[src/rtl/dat_xfer_ctrl.sv]
// dat_xfer_ctrl: sequences multi-block DAT transfers with
// FIFO flow control, CRC/timeout/abort error handling.
module dat_xfer_ctrl #(
  parameter int TIMEOUT    = 1000,
  parameter int GAP_CYCLES = 2
) (
  input  logic        clock,
  input  logic        reset,
  input  logic        new_trans,
  input  logic        direction,
  input  logic [10:0] block_amount,
  input  logic        abort,
  input  logic        fifo_full,
  input  logic        fifo_empty,
  input  logic        blk_ack,
  input  logic        crc_ok,
  output logic        blk_start,
  output logic        blk_dir,
  output logic        busy,
  output logic        trans_done,
  output logic        trans_err,
  output logic [1:0]  err_code,
  output logic [10:0] blocks_done
);

  localparam int GAPS = (GAP_CYCLES < 1) ? 1 : GAP_CYCLES;
  localparam int CMAX = (TIMEOUT > GAPS) ? TIMEOUT : GAPS;
  localparam int CW   = $clog2(CMAX + 1);

  localparam logic [CW-1:0] CNT_ONE  = CW'(1);
  localparam logic [CW-1:0] TO_LAST  = CW'(TIMEOUT);
  localparam logic [CW-1:0] GAP_LAST = CW'(GAPS);

  localparam logic [1:0] E_NONE  = 2'b00;
  localparam logic [1:0] E_CRC   = 2'b01;
  localparam logic [1:0] E_TOUT  = 2'b10;
  localparam logic [1:0] E_ABORT = 2'b11;

  typedef enum logic [2:0] {
    ST_IDLE,
    ST_WAIT,
    ST_RUN,
    ST_GAP,
    ST_DONE,
    ST_ERR
  } state_t;

  state_t state_q, state_d;

  logic          nt_q;
  logic          nt_edge;
  logic [10:0]   amount_q;
  logic [CW-1:0] cnt_q;
  logic [10:0]   blocks_next;
  logic          fifo_ready;

  logic       accept;
  logic       blk_good;
  logic       cnt_load;
  logic       cnt_inc;
  logic       err_set;
  logic [1:0] err_d;

  assign nt_edge     = new_trans & ~nt_q;
  assign blocks_next = blocks_done + 11'd1;
  // Reads need room in the FIFO, writes need data in it.
  assign fifo_ready  = blk_dir ? ~fifo_full : ~fifo_empty;

  assign blk_start  = (state_q == ST_RUN) && (cnt_q == CNT_ONE);
  assign trans_done = (state_q == ST_DONE);

  always_ff @(posedge clock or posedge reset) begin
    if (reset) state_q <= ST_IDLE;
    else       state_q <= state_d;
  end

  always_comb begin
    state_d  = state_q;
    accept   = 1'b0;
    blk_good = 1'b0;
    cnt_load = 1'b0;
    cnt_inc  = 1'b0;
    err_set  = 1'b0;
    err_d    = E_NONE;
    unique case (state_q)
      ST_IDLE: begin
        if (nt_edge) begin
          accept  = 1'b1;
          state_d = (block_amount == 11'd0) ?
                    ST_DONE : ST_WAIT;
        end
      end
      ST_WAIT: begin
        if (abort) begin
          err_set = 1'b1;
          err_d   = E_ABORT;
          state_d = ST_ERR;
        end else if (fifo_ready) begin
          cnt_load = 1'b1;
          state_d  = ST_RUN;
        end
      end
      ST_RUN: begin
        // abort beats blk_ack, blk_ack beats timeout
        if (abort) begin
          err_set = 1'b1;
          err_d   = E_ABORT;
          state_d = ST_ERR;
        end else if (blk_ack) begin
          if (crc_ok) begin
            blk_good = 1'b1;
            cnt_load = 1'b1;
            state_d  = (blocks_next == amount_q) ?
                       ST_DONE : ST_GAP;
          end else begin
            err_set = 1'b1;
            err_d   = E_CRC;
            state_d = ST_ERR;
          end
        end else if (cnt_q == TO_LAST) begin
          err_set = 1'b1;
          err_d   = E_TOUT;
          state_d = ST_ERR;
        end else begin
          cnt_inc = 1'b1;
        end
      end
      ST_GAP: begin
        if (abort) begin
          err_set = 1'b1;
          err_d   = E_ABORT;
          state_d = ST_ERR;
        end else if (cnt_q == GAP_LAST) begin
          state_d = ST_WAIT;
        end else begin
          cnt_inc = 1'b1;
        end
      end
      ST_DONE: state_d = ST_IDLE;
      ST_ERR:  state_d = ST_IDLE;
      default: state_d = ST_IDLE;
    endcase
  end

  always_ff @(posedge clock or posedge reset) begin
    if (reset) begin
      nt_q        <= 1'b0;
      amount_q    <= 11'd0;
      blk_dir     <= 1'b0;
      busy        <= 1'b0;
      trans_err   <= 1'b0;
      err_code    <= E_NONE;
      blocks_done <= 11'd0;
      cnt_q       <= '0;
    end else begin
      nt_q <= new_trans;
      if (accept) begin
        amount_q    <= block_amount;
        blk_dir     <= direction;
        blocks_done <= 11'd0;
        trans_err   <= 1'b0;
        err_code    <= E_NONE;
        busy        <= 1'b1;
      end
      if (blk_good) blocks_done <= blocks_next;
      if (err_set)  err_code    <= err_d;
      if (cnt_load)     cnt_q <= CNT_ONE;
      else if (cnt_inc) cnt_q <= cnt_q + CNT_ONE;
      if (state_q == ST_DONE) busy <= 1'b0;
      if (state_q == ST_ERR) begin
        busy      <= 1'b0;
        trans_err <= 1'b1;
      end
    end
  end

endmodule

[config.mk]
export PLATFORM = asap7
export DESIGN_NAME = dat_xfer_ctrl
export DESIGN_NICKNAME = d
export VERILOG_FILES = /design/src/rtl/dat_xfer_ctrl.sv
export SDC_FILE = /design/constraint.sdc
export NUM_CORES = 1
export LEC_CHECK = 0
export BUFFER_PORTS_ARGS = -buffer_cell BUFx3_ASAP7_75t_R
export CAP_MARGIN = 20
export CORE_ASPECT_RATIO = 0.8
export CORE_MARGIN = 1.5
export CORE_UTILIZATION = 45
export CORNER = BC
export CTS_CLUSTER_SIZE = 25
export DETAILED_ROUTE_END_ITERATION = 8
export GPL_TIMING_DRIVEN = 0
export PLACE_DENSITY = 0.69
export SYNTH_ARGS = -nofsm -noshare
export SYNTH_HDL_FRONTEND = slang
export SYNTH_SLANG_ARGS = --single-unit
export TNS_END_PERCENT = 10
[constraint.sdc]
# times in ps, capacitances in fF
create_clock -name clock -period 212 [get_ports clock]
set_input_delay 10.6 -clock clock [delete_from_list [all_inputs] [get_ports clock]]
set_output_delay 10.6 -clock clock [all_outputs]
set_load 10 [all_outputs]
==> results of run 1 <==
per-layer routing:
metal / global-route usage / vias up / wire (um)
M1: - / 1202 / -
M2: 0.165 / 1720 / 337
M3: 0.133 / 200 / 380
M4: 0.0163 / 27 / 75
M5: 0.0215 / 0 / 27
M6: 0 / 0 / 0
M7: 0 / - / 0
timing repair:
item / in CTS / in global routing
gates resized for setup: 5 / 2
cloned: 0 / 0
hold endpoints to repair: 21 / 0
hold buffers: 34 / 0
setup endpoints to repair: 24 / 12
pin swaps: 3 / 4
setup buffers: 24 / 5
power groups by stage:
stage	Clock (mW)	Combinational (mW)	Sequential, mW
finish	0.162	0.924	0.506
CTS	0.164	0.917	0.501
global route	0.172	0.958	0.513
global placement	0	0.788	0.545
floorplan	0	0.683	0.524
detailed placement	0	0.799	0.545
logic make-up after synthesis:
family | count (synthesis)
XOR/XNOR | 16
flip-flops | 41
AND/OR/NAND/NOR | 107
other | 1
buffers and inverters | 37
AO/OA/AOI/OAI | 68
worst min-delay path by stage:
stage,to,startpoint
after floorplan,nt_q$_DFF_PP0_,new_trans
after global placement,nt_q$_DFF_PP0_,new_trans
after detailed placement,nt_q$_DFF_PP0_,new_trans
after CTS,nt_q$_DFF_PP0_,new_trans
after global routing,nt_q$_DFF_PP0_,new_trans
final,nt_q$_DFF_PP0_,new_trans
flip-flops by register name, summed over array words and instances, names as in the netlist:
name / cells
nt_q: 1
busy: 1
state_q: 3
blk_dir: 1
amount_q: 11
err_code: 2
cnt_q: 10
blocks_done: 11
trans_err: 1
per-stage QoR:
step	utilization	power (mW)	cell area [um2]	hold WS, ps
global route	0.640	1.64	51.1	0.632
floorplan	-	1.21	39.6	0.628
finish	0.640	1.59	51.1	1.84
detailed placement	0.562	1.34	45.0	12.2
CTS	0.631	1.58	50.4	1.25
global placement	0.557	1.33	44.5	11.7
worst max-delay path: stages (launching register included):
cell	delay [ps]
DFFASRHQNx1	43
BUFx3	18
OR5x1	34
XNOR2x2	24
AND5x2	29
AND5x2	25
AO211x2	21
OA211x2	19
cells in the final DEF, fill, tap and decap left out, types with 2 or more instances in the layout:
master / n
XOR2x2: 4
AND5x1: 3
OR3x1: 13
BUFx2: 44
AO21x1: 16
AND5x2: 2
NAND2x2: 2
INVx1: 28
OA21x2: 18
NOR3x1: 3
TIEHIx1: 41
OAI21x1: 15
XNOR2x2: 12
BUFx6f: 2
AOI21x1: 5
AO32x1: 8
NOR2x1: 7
AND3x1: 13
AND4x1: 6
AND2x2: 9
NAND2x1: 22
OR5x1: 3
BUFx3: 67
OR4x1: 8
OR3x2: 2
OA211x2: 3
DFFASRHQNx1: 41
OR2x2: 12
final cells by class:
class / instances / area [um2] / area share
clock buffer: 6 / 0.539 / 0.0106
clock inverter: 2 / 0.160 / 0.00314
inverter: 29 / 1.28 / 0.0251
tap: 58 / 1.69 / 0.0331
multi-input combinational: 191 / 20.6 / 0.404
timing repair buffer: 102 / 8.78 / 0.172
buffer: 8 / 0.685 / 0.0134
sequential: 41 / 15.5 / 0.304
tie: 41 / 1.79 / 0.0351
==> metrics.yaml, run 1 <==
routing:
  dr_total_vias: 3149
  avgRoutedWirePerCell_um: 1.72
  wl_um: 821
  ant_nets: 0
  drt-initial-drc-count: 65
  viasPerCell: 6.59
  first_pass_iters: 3
  post-route-drc-count: 0
placed_design:
  dpl.hpwl_um: 592
  pre_cts_slack_ps: -30.3
  io_buffers: 37
  dp_cells: 407
  routabilityCongestion: 0.533
finish:
  area_growth_pct: 35.3
  fill_cells: 410
  fin_cells: 478
  insertedDiodeCount: 0
  num-nets-final: 439
  drive_gt1_frac: 0.443
logic_synthesis:
  synth_warnings: 1
  syn_area_per_cell_um2: 0.140
  synth-simple-area-share: 0.272
  async_flop_share: 1.00
  synth_common_cells: "DFFASRHQNx1, INVx1, NAND2x1, OA21x2, AO21x1"
  synth-adder-area-share: 0
  synth_top_area_share: 0.411
  ys_types: 30
  synthFlopType: "DFFASRHQNx1"
  netlist_instances: 270
  synth_compound_area_frac: 0.197
  synth_area_um2: 37.8
  synthXorXnorAreaFrac: 0.0679
  synth_comb_area_leader: "simple AND/OR/NAND/NOR gates"
  synth.area.top_cells: "DFFASRHQNx1, NAND2x1, XNOR2x2"
  synth_seq_cells: 41
  ys_seq_area_frac: 0.411
  yosysMostFrequentCell: "DFFASRHQNx1"
  synth_largest_area_cell: "DFFASRHQNx1"
sta:
  setup_violations: 4
  fin_setup_tns_ps: -37.2
  finalCriticalPeriod_ps: 227
  max_freq_ghz: 4.40
  worstMarginPinSlew_ps: 46.9
  rsz0062_at_grt: "true"
  drv_slew: 0
  period_share: 1.07
  clock_skew_ps: 4.38
  slew_headroom: 0.853
  hold_viol_final: 0
  timing.final.ws_setup_ps: -15.5
floorplanning:
  rows: 29
  die_area_um2: 148
  start_util: 0.473
  die_w_um: 13.2
  core_region_area_um2: 79.9
  io_pins: 38
  die_h_um: 11.2
pwr:
  seqPwrFrac: 0.318
  switchingPower_mw: 0.678
  p_int_mw: 0.914
  p_sw_frac: 0.426
  vdd_drop_max_v: 0.0133
  powerDensity_nw_per_um2: 31100
  combPwrFrac: 0.581
  p_clk_frac: 0.102
  power_leakage_nw: 30.0
grt:
  grt_max_degree: 21
  grt.overflow.total: 0
  grt_pass1_vias: 2887
  grt_usage: 0.0690
  grt_pass1_wl_mm: 1.35
worst_setup_path:
  r2r_cells: 7
  crit_type: "flip-flop to flip-flop"
  startpoint: "blocks_done[4]$_DFFE_PP0P_"
  r2r-start: "blocks_done[4]$_DFFE_PP0P_"
  r2r-end: "state_q[2]$_DFFE_PP0P_"
  arrival_ps: 255
  end_kind: "flip-flop"
  ff2ff_setup_slack_ps: -15
  start_kind: "flip-flop"
  setup.worst_path.end: "state_q[2]$_DFFE_PP0P_"
  cp_max_fo: 5
  worstPathRequired_ps: 240
clocking:
  htree_num_levels: 2
  clk_pin_slew_worst_paths_ps: 29
  clk_latency_ps: 41
  cts_buffers: 5
  cts.sinks: 41
  max-clock-path-buffers: 2
  tritoncts: "done"
  cts_root_buf: "BUFx2"
min_path:
  hold_class: "primary input to flip-flop"
  worstHoldPathCells: 4
status:
  violations: "negative setup slack"
  outcome: "finished, violations left"
job:
  drv_cap: 0
No activity file was read; power rests on OpenSTA's default activity.
==> run 2: changes to the inputs <==
--- a/config.mk
+++ b/config.mk
@@ -15,6 +15,7 @@
 export DETAILED_ROUTE_END_ITERATION = 8
 export GPL_TIMING_DRIVEN = 0
 export PLACE_DENSITY = 0.69
+export RECOVER_POWER = 100
 export SYNTH_ARGS = -nofsm -noshare
 export SYNTH_HDL_FRONTEND = slang
 export SYNTH_SLANG_ARGS = --single-unit
==> run 2 against run 1 <==
Compared with the run above:
- the run still ends with negative setup slack unresolved
- combinational power is 2% lower
- global-route usage did not move
- maximum frequency hardly changed
- routed wire length increased by 0.37%
- sequential cell count is the same
- clock skew about the same
- via count grew 0.35%
- critical path depth unchanged
- cell area decreased by 1.2%
- count of clock-buffer cells in the layout is the same
- sequential power about the same
- clock power is essentially flat
- critical path type unchanged
- critical endpoint unchanged
- largest cell class unchanged
==> metrics.yaml, run 2 (synthesized netlist as in run 1, its figures left out) <==
routing:
  post-route-drc-count: 0  # unchanged
  wl_m3_um: 383  # +0.79%
  top_layer_used: "M5"
  drt-initial-drc-count: 63  # -3.1%
  dr_total_vias: 3160  # +0.35%
  first_pass_iters: 3  # unchanged
  ant_nets: 0  # unchanged
  wl_m4_um: 70  # -6.7%
  avgRoutedWirePerCell_um: 1.72  # +0.37%
  wl_um: 824  # +0.37%
  viasPerCell: 6.61  # +0.35%
  m2_length_um: 343  # +1.8%
finish:
  fill_cells: 425  # +3.7%
  regArea_um2: 15.5  # unchanged
  final_cell_mix: "BUFx2, BUFx3, DFFASRHQNx1, TIEHIx1, INVx1"
  design_area_um2: 50.5  # -1.2%
  fin_util: 0.632  # -0.00766
  top_regs: "amount_q: 11 flops, blocks_done: 11 flops, cnt_q: 10 flops"
  num-nets-final: 439  # unchanged
  insertedDiodeCount: 0  # unchanged
  multi_input_area_um2: 20.6  # unchanged
  fin_cells: 478  # unchanged
  final_common_cell: "BUFx2"
  drive_gt1_frac: 0.443  # unchanged
  area_growth_pct: 33.6
floorplanning:
  io_pins: 38  # unchanged
  rows: 29  # unchanged
  die_h_um: 11.2  # unchanged
  start_util: 0.473  # unchanged
  core_region_area_um2: 79.9  # unchanged
  die_w_um: 13.2  # unchanged
  die_area_um2: 148  # unchanged
worst_setup_path:
  crit_type: "flip-flop to flip-flop"
  end_kind: "flip-flop"
  arrival_ps: 255  # about the same
  cp_max_fo: 5  # unchanged
  worstPathRequired_ps: 240  # about the same
  start_kind: "flip-flop"
pwr:
  vdd_drop_max_v: 0.0130  # -2.0%
  power_leakage_nw: 29.1  # -3.1%
  powerDensity_nw_per_um2: 31100  # about the same
sta:
  setup_violations: 4  # unchanged
  finalCriticalPeriod_ps: 227  # +0.0244 ps
  clock_skew_ps: 4.34  # -0.0328 ps
  worstMarginPinSlew_ps: 65.5  # +18.7 ps
  max_freq_ghz: 4.40  # about the same
  slew_headroom: 0.795  # -0.0583
  hold_viol_final: 0  # unchanged
  rsz0062_at_grt: "true"
  timing.final.ws_setup_ps: -15.5  # -0.0244 ps
  drv_slew: 0  # unchanged
  period_share: 1.07  # about the same
clocking:
  cts.sinks: 41  # unchanged
  cts_buffers: 5  # unchanged
  tritoncts: "done"
  htree_num_levels: 2  # unchanged
  clk_latency_ps: 41  # about the same
  cts_root_buf: "BUFx2"
  clk_pin_slew_worst_paths_ps: 29  # about the same
  max-clock-path-buffers: 2  # unchanged
job:
  drv_cap: 0  # unchanged
grt:
  grt_max_degree: 21  # unchanged
  grt_pass1_wl_mm: 1.35  # unchanged
  grt_pass1_vias: 2887  # unchanged
  grt.overflow.total: 0  # unchanged
  grt_usage: 0.0690  # unchanged
placed_design:
  routabilityCongestion: 0.533  # unchanged
  pre_cts_slack_ps: -30.3  # unchanged
  dpl.hpwl_um: 592  # unchanged
  dpl_cell_area_um2: 45.0  # unchanged
  io_buffers: 37  # unchanged
  dp_cells: 407  # unchanged
status:
  outcome: "finished, violations left"
  violations: "negative setup slack"
min_path:
  hold_class: "primary input to flip-flop"
[run 2: changes by cell type in the layout (fill, tap and decap cells not counted)]
cell     delta
BUFx12f     -1
BUFx3      -20
BUFx2      +22
BUFx10      -1
[run 2: layout make-up]
type | instances | area share
clock inverter | 2 | 0.00318
clock buffer | 6 | 0.0107
tie | 41 | 0.0355
buffer | 8 | 0.0136
tap | 58 | 0.0335
sequential | 41 | 0.308
inverter | 29 | 0.0254
timing repair buffer | 102 | 0.162
multi-input combinational | 191 | 0.409
[run 2: repair_timing]
item                                    CTS  global route
pin swaps                                 3             4
setup buffers                            24             5
endpoints found under the setup margin   24            12
hold endpoints to repair                 21             0
gates resized for setup                   5             2
hold buffers                             34             0
[run 2: path summary, 6_finish.rpt]
| kind | cells after the start | end | slack, ps | from |
|---|---|---|---|---|
| max | 7 | state_q[2]$_DFFE_PP0P_ | -15 | blocks_done[4]$_DFFE_PP0P_ |
| min | 4 | nt_q$_DFF_PP0_ | 3 | new_trans |
| max reg2reg | 7 | state_q[2]$_DFFE_PP0P_ | -15 | blocks_done[4]$_DFFE_PP0P_ |
| min reg2reg | 2 | trans_err$_DFFE_PP0P_ | 47 | trans_err$_DFFE_PP0P_ |
| max in group asynchronous | 5 | state_q[2]$_DFFE_PP0P_ | 172 | reset |
| min in group asynchronous | 5 | cnt_q[2]$_DFFE_PP0P_ | 7 | reset |
[run 2: worst max-delay path, cell delays in order (launching register included)]
cell	delay [ps]
DFFASRHQNx1	43
BUFx3	18
OR5x1	34
XNOR2x2	24
AND5x2	29
AND5x2	25
AO211x2	21
OA211x2	19
[run 2: per-stage QoR]
| step | total power, mW | setup TNS (ps) | hold WS (ps) |
|---|---|---|---|
| after floorplan | 1.21 | -41.6 | 0.628 |
| after global placement | 1.33 | -491 | 11.7 |
| after detailed placement | 1.34 | -467 | 12.2 |
| after CTS | 1.58 | -24.4 | 1.25 |
| after global routing | 1.62 | -71.1 | 1.96 |
| final | 1.57 | -38.7 | 3.18 |
[run 2: metal layers]
layer / global-route usage / vias up
M3: 0.133 / 182
M7: 0 / -
M2: 0.165 / 1745
M5: 0.0215 / 0
M6: 0 / 0
M4: 0.0163 / 31
M1: - / 1202
[run 2: where the power goes]
part / switching [mW] / internal [mW] / leakage (nW) / total, mW
clock network: 0.103 / 0.0592 / 0.484 / 0.162
registers: 0.106 / 0.399 / 4.62 / 0.506
logic: 0.468 / 0.438 / 24.0 / 0.906
